--- src/rtl/alu_control_sequencer.sv ---
// alu_control_sequencer
//
// Hard-wired control unit for the single-bus datapath. It steps through
// fetch (T0-T2), operand staging (T3), ALU execute (T4) and write-back (T5)
// for register-register ALU instructions. At each step it drives the bus
// gates, register load enables, the memory read line and the one-hot ALU
// operation select that the datapath consumes.
//
// Ports
//   Clock       in   system clock, rising edge
//   Clear       in   synchronous active-high reset, wins over every state
//   IR[31:0]    in   instruction register. opcode [31:27], Ra (dest) [26:23],
//                    Rb [22:19], Rc [18:15]. Only looked at in T3..T5.
//   Mem_ready   in   memory read data valid, sampled in T1 only
//   Stop        in   halt request, sampled in T5 only
//   PCout, Zlowout, MDRout              out  bus-gate strobes
//   MARin, PCin, MDRin, IRin, Yin, Zin  out  register load enables
//   IncPC       out  ALU computes bus+1
//   Read        out  memory read / MDR source select
//   Rout[NREGS-1:0]  out  one-hot general-register bus gate (T3, T4)
//   Rin[NREGS-1:0]   out  one-hot general-register load enable (T5)
//   ADD, SUB, AND, OR, SHL, SHR, ROL, ROR  out  one-hot ALU select (T4)
//   Run         out  high in T0..T5, low in RESET and HALT
//
// All outputs are a combinational Moore decode of the state register. In
// T3..T5 the decode also uses the IR register fields. Any output that a
// state does not name is 0.

module alu_control_sequencer #(
    parameter int NREGS = 16
) (
    input  logic             Clock,
    input  logic             Clear,
    input  logic [31:0]      IR,
    input  logic             Mem_ready,
    input  logic             Stop,
    output logic             PCout,
    output logic             Zlowout,
    output logic             MDRout,
    output logic             MARin,
    output logic             PCin,
    output logic             MDRin,
    output logic             IRin,
    output logic             Yin,
    output logic             Zin,
    output logic             IncPC,
    output logic             Read,
    output logic [NREGS-1:0] Rout,
    output logic [NREGS-1:0] Rin,
    output logic             ADD,
    output logic             SUB,
    output logic             AND,
    output logic             OR,
    output logic             SHL,
    output logic             SHR,
    output logic             ROL,
    output logic             ROR,
    output logic             Run
);

    typedef enum logic [2:0] {
        S_RESET = 3'd0,
        S_T0    = 3'd1,
        S_T1    = 3'd2,
        S_T2    = 3'd3,
        S_T3    = 3'd4,
        S_T4    = 3'd5,
        S_T5    = 3'd6,
        S_HALT  = 3'd7
    } state_t;

    state_t state;

    logic [4:0] opcode;
    logic [3:0] ir_ra;
    logic [3:0] ir_rb;
    logic [3:0] ir_rc;
    logic       legal_op;
    logic       unused_ir_bits;

    assign opcode = IR[31:27];
    assign ir_ra  = IR[26:23];
    assign ir_rb  = IR[22:19];
    assign ir_rc  = IR[18:15];

    // The eight ALU opcodes occupy 00000..00111. Anything else halts the block.
    assign legal_op = (opcode[4:3] == 2'b00);

    // The low IR bits belong to other instruction formats. This block ignores them.
    assign unused_ir_bits = ^IR[14:0];

    // Memory handshake: Read/MDRin are held in T1 until the memory raises
    // Mem_ready. The cycle where Mem_ready=1 is seen in T1 is the one that
    // captures the data. T2 (IRin) follows on the next clock. The memory may
    // drop Mem_ready at any time outside T1.
    always_ff @(posedge Clock) begin
        if (Clear) begin
            state <= S_RESET;
        end else begin
            case (state)
                S_RESET: state <= S_T0;
                S_T0:    state <= S_T1;
                S_T1:    state <= Mem_ready ? S_T2 : S_T1;
                S_T2:    state <= S_T3;
                S_T3:    state <= legal_op ? S_T4 : S_HALT;
                S_T4:    state <= S_T5;
                S_T5:    state <= Stop ? S_HALT : S_T0;
                S_HALT:  state <= S_HALT;
                default: state <= S_RESET;
            endcase
        end
    end

    always_comb begin
        PCout   = 1'b0;
        Zlowout = 1'b0;
        MDRout  = 1'b0;
        MARin   = 1'b0;
        PCin    = 1'b0;
        MDRin   = 1'b0;
        IRin    = 1'b0;
        Yin     = 1'b0;
        Zin     = 1'b0;
        IncPC   = 1'b0;
        Read    = 1'b0;
        Rout    = '0;
        Rin     = '0;
        ADD     = 1'b0;
        SUB     = 1'b0;
        AND     = 1'b0;
        OR      = 1'b0;
        SHL     = 1'b0;
        SHR     = 1'b0;
        ROL     = 1'b0;
        ROR     = 1'b0;
        Run     = 1'b0;

        case (state)
            S_T0: begin
                Run   = 1'b1;
                PCout = 1'b1;
                MARin = 1'b1;
                IncPC = 1'b1;
                Zin   = 1'b1;
            end
            S_T1: begin
                // Reloading PC from an unchanged Z while waiting is harmless.
                Run     = 1'b1;
                Zlowout = 1'b1;
                PCin    = 1'b1;
                Read    = 1'b1;
                MDRin   = 1'b1;
            end
            S_T2: begin
                Run    = 1'b1;
                MDRout = 1'b1;
                IRin   = 1'b1;
            end
            S_T3: begin
                Run = 1'b1;
                if (legal_op) begin
                    Rout[ir_rb] = 1'b1;
                    Yin         = 1'b1;
                end
            end
            S_T4: begin
                Run         = 1'b1;
                Rout[ir_rc] = 1'b1;
                Zin         = 1'b1;
                case (opcode)
                    5'b00000: ADD = 1'b1;
                    5'b00001: SUB = 1'b1;
                    5'b00010: AND = 1'b1;
                    5'b00011: ROL = 1'b1;
                    5'b00100: ROR = 1'b1;
                    5'b00101: OR  = 1'b1;
                    5'b00110: SHL = 1'b1;
                    5'b00111: SHR = 1'b1;
                    default:  ;
                endcase
            end
            S_T5: begin
                Run         = 1'b1;
                Zlowout     = 1'b1;
                Rin[ir_ra]  = 1'b1;
            end
            default: ;
        endcase
    end

endmodule
--- config.mk ---
export PLATFORM = asap7
export DESIGN_NAME = alu_control_sequencer
export DESIGN_NICKNAME = d
export VERILOG_FILES = /design/src/rtl/alu_control_sequencer.sv
export SDC_FILE = /design/constraint.sdc
export NUM_CORES = 1
export LEC_CHECK = 0
export BUFFER_PORTS_ARGS = -buffer_cell BUFx2_ASAP7_75t_R
export CAP_MARGIN = 20
export CORE_ASPECT_RATIO = 2
export CORE_UTILIZATION = 36
export CORNER = BC
export CTS_CLUSTER_SIZE = 28
export DETAILED_ROUTE_END_ITERATION = 10
export GPL_ROUTABILITY_DRIVEN = 0
export GPL_TIMING_DRIVEN = 0
export PLACE_DENSITY = 0.89
export SYNTH_ARGS = -nofsm -noshare
export SYNTH_HDL_FRONTEND = slang
export SYNTH_SLANG_ARGS = --single-unit
--- constraint.sdc ---
# times in ps, capacitances in fF
create_clock -name Clock -period 135 [get_ports Clock]
set_input_delay 20.25 -clock Clock [delete_from_list [all_inputs] [get_ports Clock]]
set_output_delay 20.25 -clock Clock [all_outputs]
set_load 1 [all_outputs]
--- asap7_excerpts/config.mk ---
# Some lines of asap7/config.mk
# A value set with ?= is a default, which the design's own settings replace.
export DONT_USE_CELLS          = *x1p*_ASAP7* *xp*_ASAP7*
export DONT_USE_CELLS          += SDF* ICG*
export IO_PLACER_H             ?= M4
export IO_PLACER_V             ?= M5
export MIN_ROUTING_LAYER       ?= M2
export MIN_CLK_ROUTING_LAYER   ?= M4
export MAX_ROUTING_LAYER       ?= M7
--- asap7_excerpts/tech.lef ---
# Some lines of asap7/lef/asap7_tech_1x_201209.lef
LAYER M1
  TYPE ROUTING ;
  DIRECTION VERTICAL ;
  PITCH 0.036 ;
  WIDTH 0.018 ;
END M1
LAYER M2
  TYPE ROUTING ;
  DIRECTION HORIZONTAL ;
  WIDTH 0.018 ;
  PITCH 0.045 0.036 ;
END M2
LAYER M3
  TYPE ROUTING ;
  DIRECTION VERTICAL ;
  PITCH 0.036 ;
  WIDTH 0.018 ;
END M3
LAYER M4
  TYPE ROUTING ;
  DIRECTION HORIZONTAL ;
  PITCH 0.048 ;
  WIDTH 0.024 ;
END M4
LAYER M5
  TYPE ROUTING ;
  DIRECTION VERTICAL ;
  PITCH 0.048 ;
  WIDTH 0.024 ;
END M5
LAYER M6
  TYPE ROUTING ;
  DIRECTION HORIZONTAL ;
  PITCH 0.064 ;
  WIDTH 0.032 ;
END M6
LAYER M7
  TYPE ROUTING ;
  DIRECTION VERTICAL ;
  PITCH 0.064 ;
  WIDTH 0.032 ;
  TYPE ROUTING ;
  DIRECTION VERTICAL ;
END M7
# Some lines of asap7/lef/asap7sc7p5t_28_R_1x_220121a.lef
SITE asap7sc7p5t
  CLASS CORE ;
  SIZE 0.054 BY 0.270 ;
END asap7sc7p5t
--- asap7_excerpts/setRC.tcl ---
# Some lines of asap7/setRC.tcl
# Resistance in kohm and capacitance in fF, per um of wire. Final timing uses extracted values instead.
set_layer_rc -layer M2 -resistance 4.62311E-02 -capacitance 1.84542E-01
set_layer_rc -layer M3 -resistance 3.63251E-02 -capacitance 1.53955E-01
set_layer_rc -layer M4 -resistance 2.03083E-02 -capacitance 1.89434E-01
set_layer_rc -layer M5 -resistance 1.93005E-02 -capacitance 1.71593E-01
set_layer_rc -layer M6 -resistance 1.18619E-02 -capacitance 1.76146E-01
set_layer_rc -layer M7 -resistance 1.25311E-02 -capacitance 1.47030E-01
set_wire_rc -signal -resistance 3.23151E-02 -capacitance 1.73323E-01
set_wire_rc -clock -resistance 5.13971E-02 -capacitance 1.44549E-01
--- asap7_excerpts/cells.lib ---
/* An excerpt, not the whole library; the values are those that the flow read. Cells: for some kinds
   of gate, the type with the most total area after synthesis (run 1). Some cells of the worst setup
   path after synthesis (run 1) are included. Some of that path's arcs have their delay table, with
   only the index points near the path's slews and loads. The other tables are samples, cut to their
   first index points. All files have the units and conditions of the first. Everything else is left
   out. */
/* asap7/lib/NLDM/asap7sc7p5t_AO_RVT_FF_nldm_211120.lib.gz */
library (asap7sc7p5t_AO_RVT_FF_nldm_211120) {
  delay_model : table_lookup;
  capacitive_load_unit (1,ff);
  leakage_power_unit : "1pW";
  time_unit : "1ps";
  voltage_unit : "1V";
  nom_temperature : 0;
  nom_voltage : 0.77;
  operating_conditions (PVT_0P77V_0C) {
    process : 1;
    temperature : 0;
    voltage : 0.77;
  }
  power_lut_template (power_template_7x7_x1) {
    variable_1 : input_transition_time;
    variable_2 : total_output_net_capacitance;
  }
  cell (AO32x1_ASAP7_75t_R) {
    area : 0.11664;
    leakage_power () {
      value : 81.0493;
    }
    pin (Y) {
      direction : output;
      function : "(A1 * A2 * A3) + (B1 * B2)";
      internal_power () {
        related_pin : "B2";
        when : "(!A1 * !A2 * !A3 * B1)";
        rise_power (power_template_7x7_x1) {
          index_1 ("5, 10");
          index_2 ("0.72, 1.44, 2.88");
          values ( \
            "0.130127, 0.134861, 0.140233", \
            "0.126424, 0.130827, 0.136158" \
          );
        }
      }
    }
    pin (A1) {
      direction : input;
      capacitance : 0.555933;
      rise_capacitance : 0.551033;
      fall_capacitance : 0.555933;
    }
    pin (A2) {
      direction : input;
      capacitance : 0.469737;
      rise_capacitance : 0.469737;
      fall_capacitance : 0.466388;
    }
    pin (A3) {
      direction : input;
      capacitance : 0.517448;
      rise_capacitance : 0.517448;
      fall_capacitance : 0.513832;
    }
    pin (B1) {
      direction : input;
      capacitance : 0.485909;
      rise_capacitance : 0.485159;
      fall_capacitance : 0.485909;
    }
    pin (B2) {
      direction : input;
      capacitance : 0.443089;
      rise_capacitance : 0.443089;
      fall_capacitance : 0.437955;
    }
  }
}
/* asap7/lib/NLDM/asap7sc7p5t_INVBUF_RVT_FF_nldm_220122.lib.gz */
library (asap7sc7p5t_INVBUF_RVT_FF_nldm_211120) {
  lu_table_template (delay_template_7x7_x1) {
    variable_1 : input_net_transition;
    variable_2 : total_output_net_capacitance;
  }
  cell (BUFx12f_ASAP7_75t_R) {
    area : 0.26244;
    pin (Y) {
      direction : output;
      function : "A";
      timing () {
        related_pin : "A";
        timing_sense : positive_unate;
        timing_type : combinational;
        cell_fall (delay_template_7x7_x1) {
          index_1 ("10, 20, 40");
          index_2 ("11.52, 23.04, 46.08");
          values ( \
            "15.603, 18.5397, 23.7199", \
            "18.6264, 21.5805, 26.7748", \
            "23.0763, 26.1282, 31.413" \
          );
        }
      }
    }
    pin (A) {
      direction : input;
      capacitance : 2.60175;
      rise_capacitance : 2.60175;
      fall_capacitance : 2.59691;
    }
  }
  cell (INVx1_ASAP7_75t_R) {
    area : 0.04374;
    leakage_power () {
      value : 32.6162;
    }
    pin (Y) {
      direction : output;
      function : "!A";
    }
    pin (A) {
      direction : input;
      capacitance : 0.683716;
      rise_capacitance : 0.683678;
      fall_capacitance : 0.683716;
    }
  }
  cell (INVx8_ASAP7_75t_R) {
    area : 0.1458;
    pin (Y) {
      direction : output;
      function : "!A";
      timing () {
        related_pin : "A";
        timing_sense : negative_unate;
        timing_type : combinational;
        cell_rise (delay_template_7x7_x1) {
          index_1 ("10, 20");
          index_2 ("5.76, 11.52");
          values ( \
            "6.68606, 8.97572", \
            "8.6711, 11.6708" \
          );
        }
      }
    }
    pin (A) {
      direction : input;
      capacitance : 5.12139;
      rise_capacitance : 5.12139;
      fall_capacitance : 5.11801;
    }
  }
}
/* asap7/lib/NLDM/asap7sc7p5t_SIMPLE_RVT_FF_nldm_211120.lib.gz */
library (asap7sc7p5t_SIMPLE_RVT_FF_nldm_250407) {
  lu_table_template (delay_template_7x7) {
    variable_1 : input_net_transition;
    variable_2 : total_output_net_capacitance;
  }
  cell (AND3x1_ASAP7_75t_R) {
    area : 0.08748;
    cell_leakage_power : 64.4823;
    leakage_power () {
      value : 64.4823;
    }
    pin (Y) {
      direction : output;
      function : "(A * B * C)";
    }
    pin (A) {
      direction : input;
      capacitance : 0.653322;
      rise_capacitance : 0.652422;
      fall_capacitance : 0.653322;
    }
    pin (B) {
      direction : input;
      capacitance : 0.612447;
      rise_capacitance : 0.612447;
      fall_capacitance : 0.601276;
    }
    pin (C) {
      direction : input;
      capacitance : 0.645417;
      rise_capacitance : 0.645417;
      fall_capacitance : 0.633478;
    }
  }
  cell (AND4x2_ASAP7_75t_R) {
    area : 0.11664;
    pin (Y) {
      direction : output;
      function : "(A * B * C * D)";
      timing () {
        related_pin : "A";
        timing_sense : positive_unate;
        timing_type : combinational;
        cell_rise (delay_template_7x7) {
          index_1 ("5, 10, 20");
          index_2 ("2.88, 5.76");
          values ( \
            "27.1183, 32.4436", \
            "28.2908, 33.6164", \
            "30.9214, 36.2378" \
          );
        }
      }
      timing () {
        related_pin : "C";
        timing_sense : positive_unate;
        timing_type : combinational;
        cell_rise (delay_template_7x7) {
          index_1 ("10, 20, 40, 80");
          index_2 ("1.44, 2.88");
          values ( \
            "26.7633, 30.035", \
            "28.2123, 31.4812", \
            "30.7819, 34.1187", \
            "34.9204, 38.3055" \
          );
        }
      }
    }
    pin (A) {
      direction : input;
      capacitance : 0.656848;
      rise_capacitance : 0.655768;
      fall_capacitance : 0.656848;
    }
    pin (B) {
      direction : input;
      capacitance : 0.613642;
      rise_capacitance : 0.613642;
      fall_capacitance : 0.602716;
    }
    pin (C) {
      direction : input;
      capacitance : 0.611367;
      rise_capacitance : 0.611367;
      fall_capacitance : 0.600087;
    }
    pin (D) {
      direction : input;
      capacitance : 0.629098;
      rise_capacitance : 0.629098;
      fall_capacitance : 0.616871;
    }
  }
  cell (NOR2x1_ASAP7_75t_R) {
    area : 0.08748;
    cell_leakage_power : 45.8729;
    leakage_power () {
      value : 45.8729;
    }
    pin (Y) {
      direction : output;
      function : "(!A * !B)";
    }
    pin (A) {
      direction : input;
      capacitance : 1.08944;
      rise_capacitance : 1.05275;
      fall_capacitance : 1.08944;
    }
    pin (B) {
      direction : input;
      capacitance : 1.10419;
      rise_capacitance : 1.10419;
      fall_capacitance : 1.10223;
    }
  }
}
/* asap7/lib/NLDM/asap7sc7p5t_SEQ_RVT_FF_nldm_220123.lib */
library (asap7sc7p5t_SEQ_RVT_FF_nldm_220123) {
  lu_table_template (delay_template_7x7) {
    variable_1 : input_net_transition;
    variable_2 : total_output_net_capacitance;
  }
  cell (DFFHQNx1_ASAP7_75t_R) {
    area : 0.2916;
    leakage_power () {
      value : 150.698;
    }
    pin (QN) {
      direction : output;
      function : "IQN";
      timing () {
        related_pin : "CLK";
        timing_sense : non_unate;
        timing_type : rising_edge;
        cell_fall (delay_template_7x7) {
          index_1 ("5, 10");
          index_2 ("1.44, 2.88");
          values ( \
            "35.789, 41.5655", \
            "37.3171, 43.095" \
          );
        }
      }
    }
    pin (CLK) {
      direction : input;
      capacitance : 0.52201;
      rise_capacitance : 0.517449;
      fall_capacitance : 0.52201;
    }
    pin (D) {
      direction : input;
      capacitance : 0.62135;
      rise_capacitance : 0.62135;
      fall_capacitance : 0.619256;
    }
    ff (IQN,IQNN) {
      clocked_on : "CLK";
      next_state : "!D";
    }
  }
}
After elaboration in Yosys (flattened, before gate mapping) --
Index checks and enable logic that the tools add are counted.
Cells by class: order comparisons 6, eq/ne operators 14, reductions and logical operators 9, muxes and demuxes 37
Operator list (number):
- 16-bit 2-to-1 mux | 2
- 16-bit one-hot mux with 2 select lines | 1
- 1-bit 2-to-1 mux | 28
- 3-bit one-hot mux with 8 select lines | 1
- 5-bit by 3-bit equality test with 1-bit output (second input constant) | 4
- 4-bit by 5-bit less-than comparator with 1-bit output (second input constant) | 3
- 1-bit demux with 4-bit select | 3
- 3-bit equality test (second input constant) | 4
- 4-bit by 1-bit greater-or-equal comparator with 1-bit output (second input constant) | 3
- 5-bit by 2-bit equality test with 1-bit output (second input constant) | 2
- 3-bit by 2-bit equality test with 1-bit output (second input constant) | 2
- 6-bit OR reduction | 1
- 5-bit by 1-bit equality test with 1-bit output (second input constant) | 1
- 5-bit zero test | 1
- 2-bit OR reduction | 2
- 3-bit by 1-bit equality test with 1-bit output (second input constant) | 1
- 1-bit logical AND | 3
- 3-bit zero test | 1
- 3-bit 2-to-1 mux | 1
- 2-bit zero test | 1
- 2-bit 2-to-1 mux | 1
Storage, ports and cells: flip-flop bits (word level) 3, word-level logic and storage cells 67

Depth between registers and ports, before layout --
Gate-level depths: netlist (run 1).
depth in word-level cells 6, mapped depth 4, depth with buffers taken out 3

Worst setup path before layout (run 1) --
Ideal clock, no wire load.
path type register to output, start point register state[2], end point output AND, stages on the path, launching flop included 5, setup slack -10.4 ps, arrival 125.2 ps, required time 114.8 ps, cells stage by stage DFFHQNx1 -> BUFx12f -> INVx8 -> AND4x2 -> AND4x2
On the way: cells in the longest elaborated chain, start to end 2
Ends and longest elaborated chain:
- start, declared | line 72 | state_t state;
- start signal, assigned | line 103 | S_T1: state <= Mem_ready ? S_T2 : S_T1;
- start signal, assigned | line 105 | S_T3: state <= legal_op ? S_T4 : S_HALT;
- start signal, assigned | line 107 | S_T5: state <= Stop ? S_HALT : S_T0;
- 3-bit equality test | line 138 | case (state)
- 1-bit 2-to-1 mux | line 138
- end, declared | line 52 | output logic AND,
Every way passes these cells.

Final worst setup path (run 1) --
start point register state[2], end point output Rin[3]
On the way: cells in the longest elaborated chain, start to end 2
Ends and longest elaborated chain:
- 3-bit equality test | line 138
- 16-bit 2-to-1 mux | line 138
- end, declared | line 49 | output logic [NREGS-1:0] Rin,
Every way passes these cells.

Use of the excerpt's cells after synthesis (run 1) --
Cells by type:
- AO32x1 | number 17, area 1.983 um2
- AND3x1 | number 14, area 1.225 um2
- DFFHQNx1 | number 3, area 0.875 um2
- NOR2x1 | number 10, area 0.875 um2
- AND4x2 | number 7, area 0.816 um2
- INVx1 | number 15, area 0.656 um2
- BUFx12f | number 1, area 0.262 um2
- INVx8 | number 1, area 0.146 um2
- other types (17) | number 47, area 5.336 um2
- all cells | number 115, area 12.174 um2

Slew, load and delay along the worst setup path after synthesis (run 1) --
Ideal clock, no wire load.
Start of the path: path type register to output, clock arrival at the launching flip-flop 0.0 ps
Arc by arc:
- DFFHQNx1 | arc CLK to QN, edges rise to fall, slew at the input 0.0 ps, fanout 1, output load 2.60 fF, arc delay 38.9 ps, arrival at the output 38.9 ps
- BUFx12f | arc A to Y, edges fall to fall, slew at the input 23.3 ps, fanout 9, output load 12.57 fF, arc delay 19.6 ps, arrival at the output 58.5 ps
- INVx8 | arc A to Y, edges fall to rise, slew at the input 10.3 ps, fanout 10, output load 6.97 fF, arc delay 7.2 ps, arrival at the output 65.8 ps
- AND4x2 | arc A to Y, edges rise to rise, slew at the input 8.6 ps, fanout 8, output load 4.97 fF, arc delay 31.8 ps, arrival at the output 97.6 ps
- AND4x2 | arc C to Y, edges rise to rise, slew at the input 22.8 ps, fanout 1, output load 1.00 fF, arc delay 27.6 ps, arrival at the output 125.2 ps
At the end point: arrival 125.2 ps, required time 114.8 ps, setup slack -10.4 ps

==> metrics.md, run 1 <==
| Metric | Value |
|---|---|
| Via count | ~1.6k |
| Mapped Cells | ~120 |
| Worst rel slew slack | between 80% and 90% |
| Syn_nets | 151 |
| Top Ports | 88 |
| Share of cells above drive strength 1 | about 67% |
| Distinct cells, synth | 25 |
| Die Area | approximately 62 um^2 |
| Synthesis-to-layout area growth | 91.14% |
| Period utilisation layout | 138.0% |
| Avg Cell Area, Syn | roughly 0.11 um^2 |
| Violation count after the first detailed-route iteration | between 50 and 60 |
| Max clock buf depth | 2 |
| Worst EP required | about 110 ps |
| H-tree Lvls | 1 |
| Status | complete, but fails checks |
| Peak VDD IR | around 0.0044 V |
| DRC violations left | 0 |
| WS Path Type | reg -> out |
| Largest register FFs | 3 |
| First drt pass iteration count | 2 |
| Pwr dens | ~16000 mW/mm^2 |
| All-Layer GR Usage | about 9% |
| Fin. Hold Viols | 0 |
| Number of diodes | 0 |
| I/O Buffers | 70 |
| DIE HEIGHT | ~10 um |
| Critical Path AT | between 150 and 200 ps |
| CTS tree | done |
| Final WS setup | -51.31 ps |
| Vias in the first global route | approximately 1.6k |
| Clock skew | 0.9402 ps |
| NumNets Final | about 250 |
| Post-Synthesis Cell Area | about 12 um^2 |
| Setup violators final | 54 |
| FP Rows | 30 |
| Post-DRT Antenna Nets | 0 |
| Wirelength per Cell | around 1.7 um |
| Min-Delay Path Class | in -> reg |
| Largest register by flop count | state |
| Max-cap viol count | 0 |
| Total Routed Length | 458 um |
| CP max FO | 5 |
| Crit end category | output pin |
| Minimum clock period | about 190 ps |
| Yosys warning count | 1 |
| Cell taking the most area after synthesis | AO32x1 |
| Flops & latches, synth | 3 |
| Share of the synthesized area in the top cell type | 16.29% |
| Initial core utilization | between 30% and 40% |
| Worst Setup Start Kind | flop |
| Global route overflow | 0 |
| RSZ-0062 raised after global routing | true |
| Final HPWL from detailed placement | around 320 um |
| Largest registers | state: 3 flops |
| Total core area | roughly 33 um^2 |
| Pin count of the biggest net entering global routing | 11 |
| Total power | between 0.3 and 0.4 mW |
| Hold slack final | 5.506 ps |
| Sequential-to-total area share from yosys stat | about 7.2% |
| TritonCTS Sinks | 3 |
| First-pass GRT wire length | between 700 and 800 um |
| Leak | roughly 18 nW |
| Vias per inst | between 5 and 6 |
| Worst-skew pair later-pin latency | 25 ps |
| Violations in the final reports | setup timing |
| Die W | roughly 6.1 um |
| Final Max Tran Viols | 0 |
| Reg clk slew, reported paths | roughly 7.5 ps |
| Fmax achieved | 5367 MHz |
| Clk root buf | BUFx2 |
| Synth top area cells | AO32x1 (16%), AND3x1 (10%), AND2x2 (7.9%) |
| CTS buffer count | 3 |
| Worst Tran Pin Value | 34.96 ps |
[stage by stage]
step                      area, um^2  TNS [ps]  setup WS, ps  util [%]  cells
final                          23.27     -2352        -51.31     70.93    270
after global routing           23.27     -2562        -55.52     70.93    270
after CTS                      22.53     -2242        -50.87     68.67    265
after detailed placement       19.11    -797.2        -27.09     58.27    245
after global placement         19.11    -765.9        -26.22     58.27    245
after floorplan                12.26    -81.43        -9.461         -    115
[power breakdown]
group / internal, mW / switching (mW)
Combinational: 0.150 / 0.116
Sequential: 0.0413 / 0.00302
Clock: 0.0386 / 0.0185
[worst max-delay path: stages (launching register included)]
cell and delay (ps):
DFFHQNx1 36, BUFx12 23, BUFx4f 15, OR5x1 39, NOR3x1 12, BUFx3 15
[kinds of logic after synthesis]
logic type                count (synthesis)  share of synthesized area, %
and+or+nand+nor                          60                         52.10
buffers and inverters                    29                         17.72
AOI/OAI and AO/OA                        22                         21.68
DFF                                       3                         7.186
xor gates and xnor gates                  1                         1.317
[area by class of cell]
class                           count  area (um^2)
Tap cell                           60        1.750
Multi-Input combinational cell     83        9.696
Fill cell                         166        9.535
Buffer                             11        1.341
Inverter                           17       0.9623
Sequential cell                     3       0.8748
Timing Repair Buffer               91        8.267
Clock buffer                        4       0.2916
Timing Repair inverter              1      0.08748
[synthesized netlist by cell type]
master    instances
AO32x1           17
INVx1            15
AND3x1           14
AND2x2           11
NOR2x1           10
BUFx2             8
AND4x2            7
AND4x1            6
AND5x1            3
DFFHQNx1          3
NOR3x1            3
OA21x2            3
AND5x2            2
BUFx6f            2
AOI221x1          1
BUFx12f           1
BUFx4f            1
INVx5             1
INVx8             1
NAND2x1           1
NOR2x2            1
OAI22x1           1
OR3x1             1
OR5x1             1
XNOR2x2           1
[final timing paths]
path	start	endpoint	slack, ps	cells past startpoint
setup reg to reg	state[0]	state[0]	-2	6
hold / removal	Clear	state[1]	6	2
setup / recovery	state[2]	Rin[3]	-51	5
hold reg to reg	state[2]	state[1]	73	3
[placed cells by master (no fill, tap or decap), types with 3 or more instances in the layout]
cell type,instances
BUFx2,29
NOR2x1,9
AND3x1,12
AND4x1,4
BUFx6f,12
AND2x2,10
NOR3x1,3
INVx1,14
AND5x2,3
AND4x2,9
OA21x2,3
AO32x1,17
BUFx3,62
DFFHQNx1,3
[timing repair]
item | CTS | global route
setup buffers | 15 | 9
pin swaps | 20 | 6
resized for setup | 63 | 19
gates cloned | 1 | 0
hold buffers | 0 | 0
endpoints found under the setup margin | 52 | 54
[metal layers]
| metal | routed length [um] | GRT usage [%] |
|---|---|---|
| M2 | 141 | 16.09 |
| M5 | 10 | 2.122 |
| M3 | 231 | 19.16 |
| M7 | 0 | 0 |
| M6 | 0 | 0 |
| M4 | 75 | 6.086 |
(Power assumes the default switching activity.)
==> run 2, diff against run 1 <==
--- a/config.mk
+++ b/config.mk
@@ -7,13 +7,15 @@
 export LEC_CHECK = 0
 export BUFFER_PORTS_ARGS = -buffer_cell BUFx2_ASAP7_75t_R
 export CAP_MARGIN = 20
-export CORE_ASPECT_RATIO = 2
-export CORE_UTILIZATION = 36
+export CELL_PAD_IN_SITES_DETAIL_PLACEMENT = 1
+export CELL_PAD_IN_SITES_GLOBAL_PLACEMENT = 1
+export CORE_UTILIZATION = 24
 export CORNER = BC
 export CTS_CLUSTER_SIZE = 28
 export DETAILED_ROUTE_END_ITERATION = 10
 export GPL_ROUTABILITY_DRIVEN = 0
 export GPL_TIMING_DRIVEN = 0
+export HOLD_SLACK_MARGIN = 3.0
 export PLACE_DENSITY = 0.89
 export SYNTH_ARGS = -nofsm -noshare
 export SYNTH_HDL_FRONTEND = slang
==> metrics.md, run 2 (synthesis gave the netlist of run 1 again) <==
| Metric | Value |
|---|---|
| Via count | 1560 (-2.4%) |
| NumNets Final | 243 (-1.6%) |
| TritonCTS Sinks | 3 (unchanged) |
| Largest registers | state: 3 flops |
| Post-Layout Cell Count | 258 (-4.4%) |
| RSZ-0062 raised after global routing | true |
| DRC violations left | 0 (unchanged) |
| WL M4 | 39 um (-48%) |
| First drt pass iteration count | 2 (unchanged) |
| First-pass GRT wire length | 701 um (-3.0%) |
| Violations in the final reports | setup timing |
| Worst-skew pair later-pin latency | 25 ps (about the same) |
| Clk root buf | BUFx2 |
| Cell area after layout | 21.88 um^2 (-6.0%) |
| Hold slack final | 15.01 ps (+9.502 ps) |
| Pwr dens | 14760 mW/mm^2 (-6.5%) |
| Pin count of the biggest net entering global routing | 11 (unchanged) |
| Fin. Hold Viols | 0 (unchanged) |
| Min-Delay Path Class | in -> reg |
| Peak VDD IR | 0.002999 V (-32%) |
| Post-DRT Antenna Nets | 0 (unchanged) |
| Largest register FFs | 3 (unchanged) |
| M2 WL | 158 um (+12%) |
| Worst EP required | 115 ps (about the same) |
| Minimum clock period | 188.0 ps (+1.730 ps) |
| Number of diodes | 0 (unchanged) |
| Crit path from | state[2] |
| Critical R2R Capture | state[0] |
| Cell repeated most along the worst path | AND4x2 |
| Fmax achieved | 5318 MHz (-0.92%) |
| Wirelength per Cell | 1.713 um (+1.0%) |
| Crit path max-delay cell type | DFFHQNx1 |
| Status | complete, but fails checks |
| Vias in the first global route | 1533 (-1.3%) |
| Final Max Tran Viols | 0 (unchanged) |
| Hold path cells | 3 (+1) |
| WS Path Type | reg -> out |
| Final WS setup | -53.04 ps (-1.730 ps) |
| DIE HEIGHT | 9.122 um (-11%) |
| FF-to-FF path depth | 6 (unchanged) |
| Max clock buf depth | 2 (unchanged) |
| Global route overflow | 0 (unchanged) |
| Cell Count Post-Placement | 237 (-3.3%) |
| Worst Setup Start Kind | flop |
| Reg clk slew, reported paths | 7 ps (about the same) |
| Setup TNS | -2221 ps (+131.0 ps) |
| Critical Path Max Stage Delay | 36 ps (-2 ps) |
| I/O Buffers | 70 (unchanged) |
| Commonest cells after routing, fill and taps aside | BUFx3 (48), BUFx2 (47), AO32x1 (17) |
| Share of cells above drive strength 1 | 65.53% (-1.6 points) |
| Worst Hold End | state[1] |
| Placed Area | 18.88 um^2 (-1.2%) |
| Period utilisation layout | 139.3% (+1.3 points) |
| Worst R2R Start | state[0] |
| Crit end category | output pin |
| Vias per inst | 6.047 (+2.2%) |
| H-tree Lvls | 1 (unchanged) |
| Largest register by flop count | state |
| FP Rows | 26 (-13%) |
| Reg2reg setup slack | -0.3 ps (about the same) |
| Utilization after layout | 44.07% (-27 points) |
| Worst rel slew slack | 89.02% (about the same) |
| Worst Tran Pin Value | 35.14 ps (+0.1808 ps) |
| All-Layer GR Usage | 6.253% (-2.7 points) |
| Violation count after the first detailed-route iteration | 35 (-35%) |
| M3 WL | 215 um (-6.9%) |
| Critical Path AT | 168 ps (+2 ps) |
| Top Ports | 88 (unchanged) |
| Post-Place Setup Slack | -27.89 ps (-0.7969 ps) |
| CP max FO | 8 (+3) |
| Leak | 15.89 nW (-9.5%) |
| Total Routed Length | 442 um (-3.5%) |
| Clock skew | 0.8451 ps (-0.09508 ps) |
| Max-cap viol count | 0 (unchanged) |
| Setup violators final | 53 (-1.9%) |
| CTS buffer count | 3 (unchanged) |
| Total core area | 49.66 um^2 (+51%) |
| Final HPWL from detailed placement | 335.6 um (+4.5%) |
| Total power | 0.3230 mW (-12%) |
| CP cell instances | BUFx12 > INVx8 > AND4x2 > AND4x2 > BUFx3 |
| Die Area | 83.21 um^2 (+33%) |
| Die W | 9.122 um (+49%) |
| HP Start | Clear |
| Commonest non-fill, non-tap cell in the layout | BUFx3 |
| Initial core utilization | 24.52% (-13 points) |
| Synthesis-to-layout area growth | 79.77% |
| CTS tree | done |
[run 2: cell count changes in the layout (fill, tap and decap cells not counted), moves of 2 or more]
cell	delta
BUFx3	-14
BUFx2	+18
INVx4	-2
BUFx6f	-7
[run 2: cell type report]
cell class | count | area [um^2]
repair buffers | 87 | 7.421
plain buffers | 12 | 1.400
well taps | 52 | 1.516
inverters | 17 | 0.9040
multi-input cells | 83 | 9.477
fillers | 375 | 27.77
flip-flops and latches | 3 | 0.8748
clock buffers | 4 | 0.2916
[run 2: where the power goes]
| part | internal [mW] | switching, mW | leakage, nW |
|---|---|---|---|
| Combinational | 0.122 | 0.101 | 15.2 |
| Clock | 0.0386 | 0.0176 | 0.174 |
| Sequential | 0.0413 | 0.00336 | 0.483 |
| Total | 0.202 | 0.121 | 15.9 |
[run 2: critical path: cells and delay by family, from the launching register on]
family                 cells  cell delay (ps)
buffers and inverters      3               42
flip-flops                 1               36
AND/OR/NAND/NOR            2               62
[run 2: timing repair]
item / in CTS / in global routing
resized for setup: 43 / 8
setup buffers: 12 / 4
pin swaps: 16 / 4
hold buffers: 0 / 1
setup endpoints to repair: 52 / 54
hold endpoints to repair: 0 / 1
cloned: 1 / 0
[run 2: how the worst max path moves through the flow]
| stage | end | slack [ps] | cells past startpoint |
|---|---|---|---|
| 6_report | OR | -53 | 5 |
| 5_1_grt | SHL | -58 | 5 |
| 4_1_cts | OR | -53 | 5 |
| 3_5_place_dp | OR | -28 | 5 |
| 3_3_place_gp | AND | -26 | 5 |
| 2_1_floorplan | AND | -9 | 4 |
[run 2: per-layer routing]
metal | global-route usage [%] | part of all wire, % | vias up
M7 | 0 | 0 | -
M6 | 0 | 0 | 0
M5 | 3.053 | 6.6 | 0
M4 | 2.347 | 8.8 | 41
M3 | 12.84 | 49 | 105
M2 | 12.15 | 36 | 796
M1 | - | - | 618
==> run 3, diff against run 2 <==
--- a/config.mk
+++ b/config.mk
@@ -5,13 +5,13 @@
 export SDC_FILE = /design/constraint.sdc
 export NUM_CORES = 1
 export LEC_CHECK = 0
+export ABC_AREA = 1
 export BUFFER_PORTS_ARGS = -buffer_cell BUFx2_ASAP7_75t_R
 export CAP_MARGIN = 20
 export CELL_PAD_IN_SITES_DETAIL_PLACEMENT = 1
 export CELL_PAD_IN_SITES_GLOBAL_PLACEMENT = 1
-export CORE_UTILIZATION = 24
+export CORE_UTILIZATION = 29
 export CORNER = BC
-export CTS_CLUSTER_SIZE = 28
 export DETAILED_ROUTE_END_ITERATION = 10
 export GPL_ROUTABILITY_DRIVEN = 0
 export GPL_TIMING_DRIVEN = 0
==> metrics.md, run 3 <==
| Metric | Value |
|---|---|
| Worst Setup Start Kind | flop |
| Commonest non-fill, non-tap cell in the layout | BUFx3 |
| Largest register FFs | 3 (unchanged) |
| Global routing usage on M3 | 14.20% (+1.4 points) |
| Avg Cell Area, Syn | 0.1036 um^2 (-2.1%) |
| Utilization after layout | 50.18% (+6.1 points) |
| Hold path cells | 3 (unchanged) |
| Mapped Cells | 179 (+56%) |
| Final Max Tran Viols | 0 (unchanged) |
| Final HPWL from detailed placement | 422.4 um (+26%) |
| FILL cells | 473 (+26%) |
| Hold slack final | 9.587 ps (-5.421 ps) |
| Flops & latches, synth | 3 (unchanged) |
| Crit end category | output pin |
| Max-cap viol count | 0 (unchanged) |
| Global route hottest layer | M3 |
| CP max FO | 5 (-3) |
| Grt M4 use | 1.643% (-0.70 points) |
| Die Area | 99.92 um^2 (+20%) |
| Peak VDD IR | 0.001490 V (-50%) |
| Die W | 9.996 um (+9.6%) |
| Sequential Area | 0.8748 um^2 (unchanged) |
| Total power | 0.2383 mW (-26%) |
| Post-Place Setup Slack | -45.36 ps (-17.47 ps) |
| Post-Synthesis Cell Area | 18.55 um^2 (+52%) |
| Initial core utilization | 29.84% (+5.3 points) |
| Minimum clock period | 195.2 ps (+7.176 ps) |
| Cell taking the most area after synthesis | NAND3x1 |
| Commonest cells after routing, fill and taps aside | BUFx3 (49), BUFx2 (39), AND3x1 (29) |
| Critical Path AT | 175 ps (+7 ps) |
| Via count | 1829 (+17%) |
| Share of cells above drive strength 1 | 61.76% (-3.8 points) |
| Post-DRT Antenna Nets | 0 (unchanged) |
| H-tree Lvls | 1 (unchanged) |
| First-pass GRT wire length | 849 um (+21%) |
| Reg clk slew, reported paths | 8 ps (about the same) |
| M2 usage | 13.03% (+0.88 points) |
| DIE HEIGHT | 9.996 um (+9.6%) |
| FP Rows | 29 (+12%) |
| Area of the multi-input gates | 17.53 um^2 (+85%) |
| WS Path Type | reg -> out |
| Synth top area cells | NAND3x1 (15%), NAND2x1 (15%), NOR2x1 (15%) |
| Clk root buf | BUFx2 |
| Post-synth ARST share | 0% (unchanged) |
| Share of the synthesized area in the top cell type | 14.70% (-1.6 points) |
| Worst EP required | 115 ps (about the same) |
| Fin. Hold Viols | 0 (unchanged) |
| Violations in the final reports | setup timing |
| Total core area | 62.15 um^2 (+25%) |
| Worst-skew pair later-pin latency | 26 ps (about the same) |
| Yosys warning count | 1 (unchanged) |
| Synthesis-to-layout area growth | 68.16% |
| Main synth FF type | DFFHQNx1 |
| CTS tree | done |
| Worst rel slew slack | 76.06% (-13 points) |
| Number of diodes | 0 (unchanged) |
| TritonCTS Sinks | 3 (unchanged) |
| All-Layer GR Usage | 6.555% (+0.30 points) |
| Leak | 24.11 nW (+52%) |
| Status | complete, but fails checks |
| RSZ-0062 raised after global routing | true |
| Largest registers | state: 3 flops |
| Commonest cells post-synth | NAND2x1 (31), NOR2x1 (31), AND3x1 (29) |
| Sequential-to-total area share from yosys stat | 4.717% (-2.5 points) |
| Worst Tran Pin Value | 76.60 ps (+41.46 ps) |
| Violation count after the first detailed-route iteration | 33 (-5.7%) |
| Largest register by flop count | state |
| Vias per inst | 5.542 (-8.3%) |
| Total Routed Length | 551 um (+25%) |
| Global route overflow | 0 (unchanged) |
| Max clock buf depth | 2 (unchanged) |
| Final WS setup | -60.21 ps (-7.176 ps) |
| Wirelength per Cell | 1.670 um (-2.5%) |
| NumNets Final | 309 (+27%) |
| Distinct cells, synth | 22 (-12%) |
| Min-Delay Path Class | in -> reg |
| Top Ports | 88 (unchanged) |
| Vias in the first global route | 1882 (+23%) |
| I/O Buffers | 70 (unchanged) |
| FF-to-FF path depth | 8 (+2) |
| Clock skew | 1.360 ps (+0.5153 ps) |
| Syn_nets | 215 (+42%) |
| CTS buffer count | 3 (unchanged) |
| DRC violations left | 0 (unchanged) |
| Pwr dens | 7643 mW/mm^2 (-48%) |
| Pin count of the biggest net entering global routing | 9 (-2) |
| Setup violators final | 53 (unchanged) |
| Period utilisation layout | 144.6% (+5.3 points) |
| Fmax achieved | 5123 MHz (-3.7%) |
| First drt pass iteration count | 3 (+1) |
-- run 3: cell types whose count changed after synthesis, sizes merged, moves of 4 or more --
cell	delta
AND3	+15
AND4	-9
AND5	-5
AO32	-17
INV	+4
NAND2	+42
NAND3	+17
NOR2	+21
-- run 3: through the flow --
| stage | instances | setup TNS [ps] | area [um^2] |
|---|---|---|---|
| 6_report | 330 | -2584 | 31.19 |
| 5_1_grt | 330 | -2866 | 31.19 |
| 4_1_cts | 325 | -2439 | 29.23 |
| 3_5_place_dp | 307 | -1460 | 25.54 |
| 3_3_place_gp | 307 | -1410 | 25.54 |
| 2_1_floorplan | 179 | -583.0 | 18.75 |
-- run 3: what timing repair did --
| item | 4_1_cts | 5_1_grt |
|---|---|---|
| endpoints found under the setup margin | 52 | 54 |
| hold buffers | 1 | 0 |
| pin swaps | 7 | 17 |
| gates resized for setup | 36 | 52 |
| gates cloned | 3 | 0 |
| hold endpoints to repair | 1 | 0 |
| setup buffers | 11 | 6 |
-- run 3: final cells by class --
| type | instances | share of cell area [%] |
|---|---|---|
| repair buffers | 89 | 25.62 |
| multi-input cells | 142 | 56.19 |
| clock buffers | 4 | 0.9350 |
| flip-flops and latches | 3 | 2.805 |
| plain buffers | 13 | 5.236 |
| well taps | 58 | 5.423 |
| inverters | 21 | 3.787 |
-- run 3: per-layer routing --
layer	wire [um]	vias to the layer above	share of wire, %
M7	0	-	0
M2	192	949	35
M1	-	744	-
M4	35	46	6.4
M5	34	0	6.2
M6	0	0	0
M3	289	90	52
-- run 3: critical path, stage by stage (launching register included) --
cell and delay (ps):
DFFHQNx1 38, BUFx6f 17, INVx6 6, NAND2x2 11, NOR3x2 19, BUFx6f 21
NAND2x2 11, NAND2x2 7, BUFx3 13
-- run 3: logic make-up (layout without fill, tap and decap cells) --
group,Yosys count,in the layout,synth area share [%]
compound gates,8,8,4.953
buf+inv,34,127,14.62
flops,3,3,4.717
simple gates,134,134,75.71
-- run 3: path summary, 6_finish.rpt --
path | startpoint | end | slack, ps
worst max-delay path | state[2] | Rout[8] | -60
worst min-delay path | Mem_ready | state[0] | 10
worst max register to register | state[2] | state[1] | -3
worst min register to register | state[1] | state[2] | 66
-- run 3: report_power, final --
| part | internal [mW] | total, mW | leakage, nW | switching (mW) |
|---|---|---|---|---|
| Clock | 0.0387 | 0.0586 | 0.174 | 0.0200 |
| Sequential | 0.0359 | 0.0368 | 0.486 | 0.000864 |
| Combinational | 0.0547 | 0.143 | 23.4 | 0.0882 |
